===== config.mk =====
export PLATFORM = asap7
export DESIGN_NAME = auto_gate_ctrl_flat
export DESIGN_NICKNAME = d
export VERILOG_FILES = /design/src/rtl/auto_gate_ctrl_if.sv /design/src/rtl/auto_gate_ctrl.sv /design/src/flat_wrapper.sv
export SDC_FILE = /design/constraint.sdc
export NUM_CORES = 1
export LEC_CHECK = 0
export ABC_AREA = 1
export BUFFER_PORTS_ARGS = -buffer_cell BUFx2_ASAP7_75t_R
export CORE_AREA = 1 1 6.7 6.9
export CORNER = TC
export DETAILED_ROUTE_END_ITERATION = 16
export DIE_AREA = 0 0 7.7 7.9
export GPL_TIMING_DRIVEN = 1
export HOLD_SLACK_MARGIN = 2.0
export PLACE_DENSITY = 0.62
export RECOVER_POWER = 100
export SLEW_MARGIN = 20
export SYNTH_ARGS = -nofsm -noshare
export SYNTH_HDL_FRONTEND = slang
export SYNTH_SLANG_ARGS = --single-unit

===== constraint.sdc =====
# times in ps, capacitances in fF
create_clock -name clk -period 290 [get_ports clk]
set_input_delay 58 -clock clk [delete_from_list [all_inputs] [get_ports clk]]
set_output_delay 58 -clock clk [all_outputs]
set_load 3 [all_outputs]

===== src/rtl/auto_gate_ctrl_if.sv =====
// Activity-request / enable bundle for auto_gate_ctrl.
// AUTO_GATE_STATS_EN adds the gated-cycle statistics signals.
interface auto_gate_ctrl_if #(
  parameter int NUM_GRP = 2,
  parameter int STAT_W  = 16
);
  logic [NUM_GRP-1:0] req;
  logic               force_on;
  logic [NUM_GRP-1:0] en;
  logic [NUM_GRP-1:0] ready;
`ifdef AUTO_GATE_STATS_EN
  logic               stat_clr;
  logic [STAT_W-1:0]  gated_cyc;

  modport master (output req, force_on, stat_clr, input en, ready, gated_cyc);
  modport slave  (input req, force_on, stat_clr, output en, ready, gated_cyc);
`else
  modport master (output req, force_on, input en, ready);
  modport slave  (input req, force_on, output en, ready);
`endif

  if (NUM_GRP < 1 || STAT_W < 1) begin : g_bad_if_cfg
    $error("auto_gate_ctrl_if: NUM_GRP and STAT_W must be >= 1");
  end
endinterface


===== src/rtl/auto_gate_ctrl.sv =====
// Per-group idle-hysteresis clock-gate enable controller.
// Optional gated-cycle statistics counter enabled by AUTO_GATE_STATS_EN.
module auto_gate_grp #(
  parameter int IDLE_THRESH = 8,
  parameter int WAKE_LAT    = 1,
  parameter int CNT_W       = 4
) (
  input  logic clk,
  input  logic rst_n,
  input  logic r,
  output logic en,
  output logic ready
);
  typedef enum logic [1:0] {GATED, WAKE, ACTIVE, HOLD} state_e;

  localparam logic [CNT_W-1:0] IDLE_LD = CNT_W'(IDLE_THRESH - 1);
  localparam logic [CNT_W-1:0] WAKE_LD = CNT_W'((WAKE_LAT > 0) ? WAKE_LAT - 1 : 0);

  state_e           state, state_nxt;
  logic [CNT_W-1:0] cnt, cnt_nxt;

  always_ff @(posedge clk or negedge rst_n) begin
    if (!rst_n) begin
      state <= GATED;
      cnt   <= '0;
    end else begin
      state <= state_nxt;
      cnt   <= cnt_nxt;
    end
  end

  always_comb begin
    state_nxt = state;
    cnt_nxt   = cnt;
    case (state)
      GATED: if (r) begin
        if (WAKE_LAT == 0) state_nxt = ACTIVE;
        else begin
          state_nxt = WAKE;
          cnt_nxt   = WAKE_LD;
        end
      end
      // A started wake always runs to completion regardless of r.
      WAKE: if (cnt == '0) state_nxt = ACTIVE;
            else           cnt_nxt   = cnt - 1'b1;
      ACTIVE: if (!r) begin
        state_nxt = HOLD;
        cnt_nxt   = IDLE_LD;
      end
      HOLD: if (r)              state_nxt = ACTIVE;
            else if (cnt == '0) state_nxt = GATED;
            else                cnt_nxt   = cnt - 1'b1;
      default: state_nxt = GATED;
    endcase
  end

  assign en    = (state != GATED);
  assign ready = (state == ACTIVE) || (state == HOLD);
endmodule

module auto_gate_ctrl #(
  parameter int NUM_GRP     = 2,
  parameter int IDLE_THRESH = 8,
  parameter int WAKE_LAT    = 1,
  parameter int CNT_W       = 4,
  parameter int STAT_W      = 16
) (
  input  logic                 clk,
  input  logic                 rst_n,
  auto_gate_ctrl_if.slave      bus
);
  if (NUM_GRP < 1 || STAT_W < 1 || IDLE_THRESH == 0 ||
      IDLE_THRESH > (1 << CNT_W) || WAKE_LAT > (1 << CNT_W)) begin : g_bad_cfg
    $error("auto_gate_ctrl: illegal NUM_GRP/IDLE_THRESH/WAKE_LAT/CNT_W/STAT_W");
  end

  logic [NUM_GRP-1:0] r;
  logic [NUM_GRP-1:0] en_v;
  logic [NUM_GRP-1:0] ready_v;

  assign r = bus.req | {NUM_GRP{bus.force_on}};

  for (genvar g = 0; g < NUM_GRP; g++) begin : g_grp
    auto_gate_grp #(
      .IDLE_THRESH (IDLE_THRESH),
      .WAKE_LAT    (WAKE_LAT),
      .CNT_W       (CNT_W)
    ) u_grp (
      .clk   (clk),
      .rst_n (rst_n),
      .r     (r[g]),
      .en    (en_v[g]),
      .ready (ready_v[g])
    );
  end

  assign bus.en    = en_v;
  assign bus.ready = ready_v;

`ifdef AUTO_GATE_STATS_EN
  // Extra headroom bits so the per-cycle add never wraps before saturating.
  localparam int               SUM_W = STAT_W + $clog2(NUM_GRP + 1);
  localparam logic [SUM_W-1:0] SAT   = (SUM_W'(1) << STAT_W) - SUM_W'(1);

  logic [SUM_W-1:0]  n_gated;
  logic [SUM_W-1:0]  sum;
  logic [STAT_W-1:0] gated_cyc;

  always_comb begin
    n_gated = '0;
    for (int g = 0; g < NUM_GRP; g++) n_gated = n_gated + SUM_W'(~en_v[g]);
    sum = SUM_W'(gated_cyc) + n_gated;
  end

  always_ff @(posedge clk or negedge rst_n) begin
    if (!rst_n)            gated_cyc <= '0;
    else if (bus.stat_clr) gated_cyc <= '0;
    else if (sum > SAT)    gated_cyc <= SAT[STAT_W-1:0];
    else                   gated_cyc <= sum[STAT_W-1:0];
  end

  assign bus.gated_cyc = gated_cyc;
`endif
endmodule


===== src/flat_wrapper.sv =====
// flat-port wrapper written by rule: the top's interface ports become plain ports
module auto_gate_ctrl_flat 
#(
  parameter int NUM_GRP     = 2,
  parameter int IDLE_THRESH = 8,
  parameter int WAKE_LAT    = 1,
  parameter int CNT_W       = 4,
  parameter int STAT_W      = 16
)
  (clk, rst_n, bus_req, bus_force_on, bus_en, bus_ready);
  auto_gate_ctrl_if #(.NUM_GRP(NUM_GRP), .STAT_W(STAT_W)) bus_i ();
  input  logic clk;
  input  logic rst_n;
  input wire logic [$bits(bus_i.req)-1:0] bus_req;
  input wire logic [$bits(bus_i.force_on)-1:0] bus_force_on;
  output wire logic [$bits(bus_i.en)-1:0] bus_en;
  output wire logic [$bits(bus_i.ready)-1:0] bus_ready;
  assign bus_i.req = bus_req;
  assign bus_i.force_on = bus_force_on;
  assign bus_en = bus_i.en;
  assign bus_ready = bus_i.ready;
  auto_gate_ctrl #(.NUM_GRP(NUM_GRP), .IDLE_THRESH(IDLE_THRESH), .WAKE_LAT(WAKE_LAT), .CNT_W(CNT_W), .STAT_W(STAT_W)) u_core (.clk(clk), .rst_n(rst_n), .bus(bus_i));
endmodule

== After elaboration in Yosys (flattened, before gate mapping) ==
Cells that the tools add are included.
Cells by class
  add/sub/neg operators: 2
  eq/ne operators: 16
  muxes and demuxes: 22
  bitwise gates (word level): 1
  reduce and logical (&&, ||, !) cells: 12
Operators by type and width (number)
  4-bit two-way mux: 8
  4-bit case mux with 4 select lines: 2
  2-bit two-way mux: 10
  2-bit case mux with 4 select lines: 2
  2-bit inequality test (second input constant): 6
  2-bit == test (second input constant): 4
  4-bit logical NOT: 2
  4-bit AND reduction: 2
  4-bit by 1-bit subtractor with 4-bit output (second input constant): 2
  3-bit by 2-bit inequality test with 1-bit output (second input constant): 2
  3-bit AND reduction: 2
  2-bit by 1-bit == test with 1-bit output (second input constant): 2
  2-bit logical NOT: 2
  2-bit by 1-bit inequality test with 1-bit output (second input constant): 2
  2-bit nonzero test: 2
  1-bit logical OR: 2
  2-bit OR: 1
Storage, ports and cells
  register bits: 12
  input port bits: 5
  output and inout port bits: 4

== Logic depth before layout (Yosys ltp) ==
Gate-level depths: netlist (run 1).
  word-level depth: 4
  depth in mapped cells: 7
  gate-level depth less buffers: 6

== Modules after synthesis ==
Synthesis (run 1) repeated with hierarchy kept, for this count alone.
Second synthesis, totals
  cells, all modules: 101
  area total of the unflattened synthesis: 13.064 µm²
By module, submodules not included
  auto_gate_grp: instances 2, cells each 48, area an instance 6.313 µm², seq. area each 2.274 µm²
  auto_gate_ctrl: instances 1, cells each 5, area an instance 0.437 µm², seq. area each 0.000 µm²

== Worst setup path after synthesis (run 1) ==
OpenSTA, ideal clock, no wires.
  kind: flip-flop to flip-flop
  from: register u_core.g_grp[0].u_grp.cnt[0]
  to: register u_core.g_grp[0].u_grp.cnt[0]
  library setup time: 28.4 ps
  arrival: 189.5 ps
  required time: 261.6 ps
  path slack: 72.1 ps
  stages on the path, launching flop included: 6
  buffers on the path: 0
  period minus slack after synthesis: 217.9 ps
  cells stage by stage: DFFASRHQNx1 NAND2x1 NOR2x1 OAI21x1 OAI21x1 OAI21x1
Between the ends
  cells in the longest elaborated chain, start to end: 4
  elaborated cells on any way between the ends: 5
  those cells by class: 1 x add/sub; 3 x mux; 1 x reduce/logical
Ends and longest elaborated chain
  start: declaration: RTL line auto_gate_ctrl.sv:20  | logic [CNT_W-1:0] cnt, cnt_nxt;
  start signal: assignment: RTL line auto_gate_ctrl.sv:28  | cnt <= cnt_nxt;
  4-bit by 1-bit subtractor with 4-bit output or 4-bit logical NOT (tied branches)
  4-bit two-way mux (*): RTL line auto_gate_ctrl.sv:44, auto_gate_ctrl.sv:51
  4-bit two-way mux: RTL line auto_gate_ctrl.sv:50  | HOLD: if (r) state_nxt = ACTIVE;
  4-bit case mux with 4 select lines (*): RTL line auto_gate_ctrl.sv:35  | case (state)
Every way passes the cells marked *; elsewhere a longest branch is shown, timed or not. The select of a mux whose other input is x is not followed.
A chain may end at the register's enable or synchronous reset.

== Worst setup path after layout (run 1) ==
  from: register u_core.g_grp[0].u_grp.state[1]
  to: output bus_en[0]
Between the ends
  cells in the longest elaborated chain, start to end: 1
Ends and longest elaborated chain
  start: declaration: RTL line auto_gate_ctrl.sv:19  | state_e state, state_nxt;
  start signal: assignment: RTL line auto_gate_ctrl.sv:27  | state <= state_nxt;
  2-bit nonzero test: RTL line auto_gate_ctrl.sv:57  | assign en = (state != GATED);
  end: declaration: RTL line flat_wrapper.sv:16  | output wire logic [$bits(bus_i.en)-1:0] bus_en;
Every way passes these cells.

==> flow_metrics.env, run 1 <==
export IMPL_slowest_stage_cell_cp="DFFASRHQNx1_ASAP7_75t_R"
export IMPL_run_status="complete, no violations"
export IMPL_rr_worst_depth=5
export IMPL_hold_path_class="input port to async pin"
export IMPL_p_leak_nw=9.85
export IMPL_detail_route_iter0_violations=7
export IMPL_timing_critical_path_cells="NAND2x1 -> BUFx2"
export IMPL_cts_hold_buffers_added=0
export IMPL_groute_usage_overall=0.0463
export IMPL_port_buffer_count=8
export IMPL_clockRootBuffer="BUFx2_ASAP7_75t_R"
export IMPL_drive_gt1_frac=0.281
export IMPL_crit_fanout=5
export IMPL_antennaDiodeCount=0
export IMPL_dp_cells=166
export IMPL_routabilityCongestion=0.465
export IMPL_p_per_area_nw_per_um2=27600
export IMPL_clock_skew_final_ps=2.62
export IMPL_drtAntennaViolNets=0
export IMPL_first_pass_iters=2
export IMPL_yosys_register_bits=12
export IMPL_routed_wirelength_um=208
export IMPL_grt_remaining_overflow=0
export IMPL_boundaryPins=9
export IMPL_setup_viol=0
export IMPL_worstSkewPairLatency_ps=41
export IMPL_initial_utilization=0.435
export IMPL_die_h_um=7.90
export IMPL_place_hpwl_um=172
export IMPL_slowest_cell_delay_on_critical_path_ps=96
export IMPL_timing_setup_critical_path_class="register to output pin"
export IMPL_synth_warnings=1
export IMPL_clock_sink_count=12
export IMPL_fillerInstances=187
export IMPL_postSynthAreaPerCell_um2=0.125
export IMPL_maxCapViolations=0
export IMPL_cts_max_path_buffers=2
export IMPL_max_freq_mhz=4080
export IMPL_detail_route_drc_violations=0
export IMPL_syn_to_final_growth_pct=14.8
export IMPL_tritoncts="done"
export IMPL_num_nets_final=134
export IMPL_timing_max_slew_rel_slack=0.729
export IMPL_synth_cell_type_count=17
export IMPL_grt_first_pass_wirelength_um=369
export IMPL_finalMaxSlewViolations=0
export IMPL_horizontal_die_dimension_um=7.70
export IMPL_seq_area_frac_synth=0.325
export IMPL_fin_area_um2=16.1
export IMPL_worst_voltage_drop_across_the_vdd_grid_mv=11.3
export IMPL_h_tree_levels=1
export IMPL_critical_path_reg2reg_startpoint="u_core.g_grp[1].u_grp.cnt[0]"
export IMPL_data_required_time_of_the_worst_path_ps=232
export IMPL_worst_slew_pin_slew_ps=86.8
export IMPL_unrepaired_setup_endpoints_after_global_routing="no"
export IMPL_clock_buffers_created_by_tritoncts=3
export IMPL_instances_no_fill=170
export IMPL_routed_via_count=876
export IMPL_totalNegativeSetupSlack_ps=0
export IMPL_r2r_slack_ps=59
export IMPL_core_area_um2=32.1
export IMPL_crit_path_start_kind="register"
export IMPL_post_route_fraction_of_the_period_consumed_by_the_critical_path=0.846
export IMPL_grt_pass1_vias=878
export IMPL_hold_viol=0
export IMPL_finalPower_w=0.000443
export IMPL_postCtsResizedCells=0
export IMPL_pin_count_of_the_biggest_net_entering_global_routing=13
export IMPL_syn_instance_count=112
export IMPL_place_area_um2=15.7
export IMPL_final_common_cell="OAI21x1_ASAP7_75t_R"
export IMPL_wire_per_inst_um=1.22
export IMPL_layout_cells_most_common_list="26 x OAI21x1_ASAP7_75t_R, 14 x NAND2x1_ASAP7_75t_R, 14 x INVx1_ASAP7_75t_R"
export IMPL_clk_transition_reported_paths_ps=23
export IMPL_crit_reg2reg_capture="u_core.g_grp[1].u_grp.cnt[3]"
export IMPL_finalWorstPathRequiredPeriod_ps=245
export IMPL_netlist_area_um2=14.0
export IMPL_cts_setup_buffers=0
export IMPL_cp_data_arrival_time_ps=187
export IMPL_rows=21
export IMPL_detail_route_vias_per_cell=5.15
export IMPL_timing_critical_path_to_type="output pin"
export IMPL_hold_ws_ps=14.2
export IMPL_die_area_um2=60.8
-- worst max-delay path, delay by kind of cell (launching register included) --
family	cells	cell delay, ps
simple gates	1	23
buf+inv	1	27
flops	1	96
-- how the worst max path moves through the flow --
stage	from	endpoint	cells after the start
global route	u_core.g_grp[0].u_grp.state[1]	bus_en[0]	2
finish	u_core.g_grp[0].u_grp.state[1]	bus_en[0]	2
detailed placement	u_core.g_grp[1].u_grp.cnt[0]	u_core.g_grp[1].u_grp.cnt[0]	5
floorplan	u_core.g_grp[0].u_grp.cnt[0]	u_core.g_grp[0].u_grp.cnt[0]	5
global placement	u_core.g_grp[1].u_grp.cnt[0]	u_core.g_grp[1].u_grp.cnt[0]	5
CTS	u_core.g_grp[0].u_grp.state[1]	bus_en[0]	2
-- synth_stat cells --
cell type                number  area share
NAND2x1_ASAP7_75t_R          14       0.088
TIEHIx1_ASAP7_75t_R           1      0.0031
AOI21x1_ASAP7_75t_R           2       0.017
INVx2_ASAP7_75t_R             2      0.0083
DFFASRHQNx1_ASAP7_75t_R      12        0.33
XOR2x2_ASAP7_75t_R            4       0.046
BUFx6f_ASAP7_75t_R            1       0.010
BUFx3_ASAP7_75t_R             4       0.025
BUFx2_ASAP7_75t_R             4       0.021
OA21x2_ASAP7_75t_R            8       0.058
AND2x2_ASAP7_75t_R            4       0.025
INVx6_ASAP7_75t_R             2       0.017
NOR2x2_ASAP7_75t_R            2       0.021
AO21x1_ASAP7_75t_R            2       0.013
INVx1_ASAP7_75t_R            14       0.044
OAI21x1_ASAP7_75t_R          26        0.22
NOR2x1_ASAP7_75t_R           10       0.063
-- per-stage QoR --
step / utilization / worst slack, ps
after floorplan: - / 72.1
after global placement: 0.487 / 60.7
after detailed placement: 0.487 / 56.2
after CTS: 0.499 / 40.9
after global routing: 0.499 / 36.9
final: 0.499 / 44.6
-- per-layer routing --
metal / vias to the layer above / global-route usage / wire [µm]
M1: 365 / - / -
M2: 479 / 0.112 / 88
M3: 30 / 0.0911 / 103
M4: 2 / 0.0144 / 16
M5: 0 / 0.00722 / 0
M6: 0 / 0 / 0
M7: - / 0 / 0
-- cell families after synthesis --
logic type                after synthesis  share of synthesized area
AOI/OAI and AO/OA                      38                      0.304
and+or+nand+nor                        30                      0.196
buffers and inverters                  27                      0.125
DFF                                    12                      0.325
xor gates and xnor gates                4                     0.0459
other                                   1                    0.00313
-- final cells by class --
cell class,count,area [µm²],share of cell area
clock buffers,4,0.394,0.0245
inverters,18,0.962,0.0599
multi-input cells,72,7.64,0.476
flip-flops and latches,12,4.55,0.283
well taps,42,1.22,0.0763
tie cells,12,0.525,0.0327
repair buffers,10,0.758,0.0472
-- registers in the layout, indices dropped and copies added (netlist names) --
name / flops
u_core.g_grp.u_grp.cnt: 8
u_core.g_grp.u_grp.state: 4
-- report_power, final --
group	internal (W)	leakage, nW	switching, W
combinational	0.000123	7.34	0.000164
clock	0.0000221	0.443	0.0000164
sequential	0.0000845	2.07	0.0000333
(Power assumes the default switching activity.)
==> run 2, diff against run 1 <==
--- a/config.mk
+++ b/config.mk
@@ -13,7 +13,7 @@
 export DIE_AREA = 0 0 7.7 7.9
 export GPL_TIMING_DRIVEN = 1
 export HOLD_SLACK_MARGIN = 2.0
-export PLACE_DENSITY = 0.62
+export PLACE_DENSITY = 0.65
 export RECOVER_POWER = 100
 export SLEW_MARGIN = 20
 export SYNTH_ARGS = -nofsm -noshare
==> constraint.sdc (replaced) <==
# times in ps, capacitances in fF
create_clock -name clk -period 215 [get_ports clk]
set_input_delay 43 -clock clk [delete_from_list [all_inputs] [get_ports clk]]
set_output_delay 43 -clock clk [all_outputs]
set_load 3 [all_outputs]
==> flow_metrics.env, run 2 (same netlist as run 1, synthesis figures left out) <==
export IMPL_maxCapViolations=0
export IMPL_fillerInstances=186
export IMPL_finalMaxSlewViolations=0
export IMPL_timing_max_slew_rel_slack=0.819
export IMPL_p_leak_nw=11.7
export IMPL_clock_skew_final_ps=3.19
export IMPL_setup_viol=0
export IMPL_data_required_time_of_the_worst_path_ps=172
export IMPL_post_route_fraction_of_the_period_consumed_by_the_critical_path=0.967
export IMPL_fin_area_um2=17.5
export IMPL_layout_cells_most_common_list="26 x OAI21x1_ASAP7_75t_R, 15 x BUFx3_ASAP7_75t_R, 14 x INVx1_ASAP7_75t_R"
export IMPL_grt_remaining_overflow=0
export IMPL_place_hpwl_um=181
export IMPL_initial_utilization=0.435
export IMPL_slowest_stage_cell_cp="DFFASRHQNx1_ASAP7_75t_R"
export IMPL_crit_fanout=5
export IMPL_reg_largest_list="u_core.g_grp.u_grp.cnt x8, u_core.g_grp.u_grp.state x4"
export IMPL_timing_setup_critical_path_class="register to output pin"
export IMPL_num_nets_final=149
export IMPL_worst_voltage_drop_across_the_vdd_grid_mv=19.9
export IMPL_setup_ws_ps=7.06
export IMPL_timing_critical_path_to_type="output pin"
export IMPL_clock_sink_count=12
export IMPL_run_status="complete, no violations"
export IMPL_hold_path_class="input port to async pin"
export IMPL_horizontal_die_dimension_um=7.70
export IMPL_die_area_um2=60.8
export IMPL_routed_wirelength_um=223
export IMPL_h_tree_levels=1
export IMPL_tritoncts="done"
export IMPL_timing_critical_path_cells="BUFx6f -> INVx6 -> BUFx3"
export IMPL_drtAntennaViolNets=0
export IMPL_place_area_um2=16.6
export IMPL_cp_data_arrival_time_ps=165
export IMPL_totalNegativeSetupSlack_ps=0
export IMPL_core_area_um2=32.1
export IMPL_routed_via_count=985
export IMPL_rows=21
export IMPL_crit_family="flip-flops"
export IMPL_grt_pass1_vias=919
export IMPL_worstSkewPairLatency_ps=42
export IMPL_final_common_cell="OAI21x1_ASAP7_75t_R"
export IMPL_crit_path_start_kind="register"
export IMPL_finalWorstPathRequiredPeriod_ps=208
export IMPL_groute_usage_overall=0.0516
export IMPL_finalPower_w=0.000673
export IMPL_detail_route_drc_violations=0
export IMPL_die_h_um=7.90
export IMPL_largest_register="u_core.g_grp.u_grp.cnt"
export IMPL_clock_buffers_created_by_tritoncts=3
export IMPL_hold_ws_ps=13.0
export IMPL_p_per_area_nw_per_um2=38300
export IMPL_max_freq_mhz=4810
export IMPL_drive_gt1_frac=0.364
export IMPL_hold_viol=0
export IMPL_antennaDiodeCount=0
export IMPL_detail_route_iter0_violations=28
export IMPL_port_buffer_count=8
export IMPL_largest_register_ffs=8
export IMPL_worst_slew_pin_slew_ps=58.1
export IMPL_cp_num_buf_inv=3
export IMPL_grt_first_pass_wirelength_um=399
export IMPL_routabilityCongestion=0.474
export IMPL_placement_setup_worst_slack_ps=3.26
export IMPL_wire_per_inst_um=1.21
export IMPL_clockRootBuffer="BUFx2_ASAP7_75t_R"
export IMPL_syn_to_final_growth_pct=25.4
export IMPL_cts_max_path_buffers=2
export IMPL_slowest_cell_delay_on_critical_path_ps=64
export IMPL_pin_count_of_the_biggest_net_entering_global_routing=13
export IMPL_detail_route_vias_per_cell=5.32
export IMPL_boundaryPins=9
export IMPL_clk_transition_reported_paths_ps=25
export IMPL_unrepaired_setup_endpoints_after_global_routing="no"
export IMPL_first_pass_iters=2
run 2: cell count changes in the layout (fill, tap and decap cells not counted):
| cell | previous run | this run |
|---|---|---|
| BUFx3_ASAP7_75t_R | 2 | 15 |
| BUFx6f_ASAP7_75t_R | 0 | 2 |
| NAND2x1_ASAP7_75t_R | 14 | 13 |
| NAND2x2_ASAP7_75t_R | 0 | 1 |
run 2: metrics by stage:
| step | cells | utilization |
|---|---|---|
| floorplan | 123 | - |
| global placement | 175 | 0.515 |
| detailed placement | 175 | 0.515 |
| CTS | 183 | 0.538 |
| global route | 185 | 0.546 |
| finish | 185 | 0.546 |
run 2: final timing paths:
| path | from | endpoint | slack [ps] | cells after the start |
|---|---|---|---|---|
| max | u_core.g_grp[1].u_grp.state[1] | bus_ready[1] | 7 | 3 |
| max in group asynchronous | rst_n | u_core.g_grp[1].u_grp.cnt[3] | 183 | 2 |
| min in group clk | bus_req[1] | u_core.g_grp[1].u_grp.cnt[0] | 59 | 5 |
| min reg2reg | u_core.g_grp[0].u_grp.cnt[3] | u_core.g_grp[0].u_grp.cnt[3] | 80 | 3 |
| max reg2reg | u_core.g_grp[1].u_grp.cnt[3] | u_core.g_grp[1].u_grp.cnt[0] | 9 | 5 |
| min | rst_n | u_core.g_grp[1].u_grp.state[0] | 13 | 2 |
run 2: area by class of cell:
class	instances	area (µm²)	share of cell area
clock buffers	4	0.394	0.0224
well taps	42	1.22	0.0698
multi-input cells	72	7.70	0.439
repair buffers	25	2.19	0.125
tie cells	12	0.525	0.0299
inverters	18	0.962	0.0549
flip-flops and latches	12	4.55	0.259
run 2: repair_timing:
item | in CTS | in global routing
endpoints found under the hold margin | 12 | 0
setup endpoints to repair | 2 | 3
hold buffers | 1 | 0
setup buffers | 3 | 2
resized for setup | 0 | 4
run 2: worst reg2reg max path: stages (launching register included):
cell                     delay, ps
DFFASRHQNx1_ASAP7_75t_R         71
NAND2x1_ASAP7_75t_R             22
NOR2x1_ASAP7_75t_R              20
OAI21x1_ASAP7_75t_R             24
OAI21x1_ASAP7_75t_R             31
OAI21x1_ASAP7_75t_R             21
run 2: power by group:
group | internal (W) | total, W | switching, W
registers | 0.000114 | 0.000135 | 0.0000218
clock network | 0.0000298 | 0.0000535 | 0.0000237
logic | 0.000221 | 0.000484 | 0.000262
run 2: per-layer routing:
layer  global-route usage  up-vias  wire length, µm  share of wire
M4                 0.0150        8               14          0.063
M2                  0.114      552               88           0.39
M3                  0.102       30              114           0.51
M7                      0        -                0              0
M1                      -      395                -              -
M6                      0        0                0              0
M5                 0.0209        0                4          0.018
==> run 3, diff against run 2 <==
--- a/config.mk
+++ b/config.mk
@@ -7,10 +7,10 @@
 export LEC_CHECK = 0
 export ABC_AREA = 1
 export BUFFER_PORTS_ARGS = -buffer_cell BUFx2_ASAP7_75t_R
-export CORE_AREA = 1 1 6.7 6.9
+export CORE_AREA = 1 1 7.8 6
 export CORNER = TC
 export DETAILED_ROUTE_END_ITERATION = 16
-export DIE_AREA = 0 0 7.7 7.9
+export DIE_AREA = 0 0 8.8 7
 export GPL_TIMING_DRIVEN = 1
 export HOLD_SLACK_MARGIN = 2.0
 export PLACE_DENSITY = 0.65
==> flow_metrics.env, run 3 (same netlist as run 1, synthesis figures left out) <==
export IMPL_setup_viol=0
export IMPL_wire_per_inst_um=1.27
export IMPL_cts_max_path_buffers=2
export IMPL_timing_critical_path_to_type="output pin"
export IMPL_initial_utilization=0.426
export IMPL_hold_path_class="input port to async pin"
export IMPL_routed_via_count=951
export IMPL_drtAntennaViolNets=0
export IMPL_die_h_um=7
export IMPL_p_sw_frac=0.459
export IMPL_grt_pass1_vias=943
export IMPL_grt_remaining_overflow=0
export IMPL_core_area_um2=32.8
export IMPL_routabilityCongestion=0.500
export IMPL_finalPower_w=0.000658
export IMPL_setup_ws_ps=6.60
export IMPL_grt_first_pass_wirelength_um=396
export IMPL_h_tree_levels=1
export IMPL_routed_wirelength_um=224
export IMPL_port_buffer_count=8
export IMPL_detail_route_vias_per_cell=5.40
export IMPL_unrepaired_setup_endpoints_after_global_routing="no"
export IMPL_worst_slew_pin_slew_ps=59.3
export IMPL_hold_viol=0
export IMPL_post_route_fraction_of_the_period_consumed_by_the_critical_path=0.969
export IMPL_data_required_time_of_the_worst_path_ps=172
export IMPL_finalWorstPathRequiredPeriod_ps=208
export IMPL_p_leak_nw=11.4
export IMPL_groute_usage_overall=0.0508
export IMPL_detail_route_drc_violations=0
export IMPL_crit_path_start_kind="register"
export IMPL_largest_register="u_core.g_grp.u_grp.cnt"
export IMPL_place_hpwl_um=186
export IMPL_crit_fanout=3
export IMPL_syn_to_final_growth_pct=22.2
export IMPL_run_status="complete, no violations"
export IMPL_first_pass_iters=2
export IMPL_timing_max_slew_rel_slack=0.815
export IMPL_seqPwrFrac=0.209
export IMPL_drive_gt1_frac=0.343
export IMPL_clk_transition_reported_paths_ps=22
export IMPL_layout_cells_most_common_list="26 x OAI21x1_ASAP7_75t_R, 14 x NAND2x1_ASAP7_75t_R, 14 x INVx1_ASAP7_75t_R"
export IMPL_detail_route_iter0_violations=2
export IMPL_placement_setup_worst_slack_ps=2.51
export IMPL_worstSkewPairLatency_ps=41
export IMPL_p_per_area_nw_per_um2=38500
export IMPL_clock_sink_count=12
export IMPL_tritoncts="done"
export IMPL_boundaryPins=9
export IMPL_rows=18
export IMPL_reg_largest_list="u_core.g_grp.u_grp.cnt x8, u_core.g_grp.u_grp.state x4"
export IMPL_worst_voltage_drop_across_the_vdd_grid_mv=6.61
export IMPL_clock_skew_final_ps=2.61
export IMPL_maxCapViolations=0
export IMPL_horizontal_die_dimension_um=8.80
export IMPL_clock_power_share=0.078
export IMPL_num_nets_final=146
export IMPL_max_freq_mhz=4800
export IMPL_cp_data_arrival_time_ps=165
export IMPL_antennaDiodeCount=0
export IMPL_finalMaxSlewViolations=0
export IMPL_cellInternalPower_w=0.000356
export IMPL_hold_ws_ps=14.7
export IMPL_clock_buffers_created_by_tritoncts=3
export IMPL_largest_register_ffs=8
export IMPL_final_common_cell="OAI21x1_ASAP7_75t_R"
export IMPL_pin_count_of_the_biggest_net_entering_global_routing=13
export IMPL_totalNegativeSetupSlack_ps=0
export IMPL_clockRootBuffer="BUFx2_ASAP7_75t_R"
export IMPL_die_area_um2=61.6
export IMPL_power_net_switching_w=0.000302
export IMPL_timing_setup_critical_path_class="register to output pin"
export IMPL_gate_power_share=0.713
==> run 3: path summary, 6_finish.rpt <==
check                           depth (start not counted)                            from  slack [ps]                              to
worst max-delay path                                    3  u_core.g_grp[1].u_grp.state[1]           7                       bus_en[1]
worst min register to register                          3    u_core.g_grp[1].u_grp.cnt[3]          80    u_core.g_grp[1].u_grp.cnt[3]
worst max register to register                          7  u_core.g_grp[1].u_grp.state[1]          10    u_core.g_grp[1].u_grp.cnt[3]
min in group clk                                        5                      bus_req[0]          61    u_core.g_grp[0].u_grp.cnt[3]
max in group asynchronous                               2                           rst_n         182    u_core.g_grp[1].u_grp.cnt[0]
worst min-delay path                                    2                           rst_n          15  u_core.g_grp[1].u_grp.state[0]
==> run 3: final cells by class <==
cell class | instances | area, µm²
tie | 12 | 0.525
inverter | 18 | 0.962
tap | 36 | 1.05
multi-input combinational | 72 | 7.64
sequential | 12 | 4.55
fill | 196 | 15.7
timing repair buffer | 22 | 1.97
clock buffer | 4 | 0.394
==> run 3: critical path: stages, from the launching register on <==
cell	delay, ps
DFFASRHQNx1_ASAP7_75t_R	62
BUFx6f_ASAP7_75t_R	25
NAND2x1_ASAP7_75t_R	10
BUFx2_ASAP7_75t_R	26
==> run 3: power by group through the flow <==
stage | Clock [W] | Sequential, W | Combinational, W
final | 0.0000514 | 0.000137 | 0.000470
after global routing | 0.0000545 | 0.000140 | 0.000493
after CTS | 0.0000526 | 0.000136 | 0.000466
after detailed placement | 0 | 0.000138 | 0.000455
after global placement | 0 | 0.000137 | 0.000450
after floorplan | 0 | 0.000139 | 0.000384
==> run 3: repair_timing <==
item	CTS	global route
resized for setup	0	1
endpoints found under the hold margin	12	0
cloned	0	0
pin swaps	0	3
setup buffers	2	2
hold buffers	1	0
setup endpoints to repair	2	5
==> run 3: metrics by stage <==
step,cell area (µm²),cells,utilization
global route,17.1,176,0.521
finish,17.1,176,0.521
floorplan,14.5,123,-
global placement,16.3,168,0.497
CTS,16.9,175,0.516
detailed placement,16.3,168,0.497
==> run 3: metal layers <==
layer  vias up  wire length [µm]  part of all wire  track usage
M1         389                 -                 -            -
M2         506                94              0.42        0.117
M3          44               108              0.48       0.0958
M4          12                16             0.071       0.0207
M5           0                 5             0.022       0.0157
M6           0                 0                 0            0
M7           -                 0                 0            0
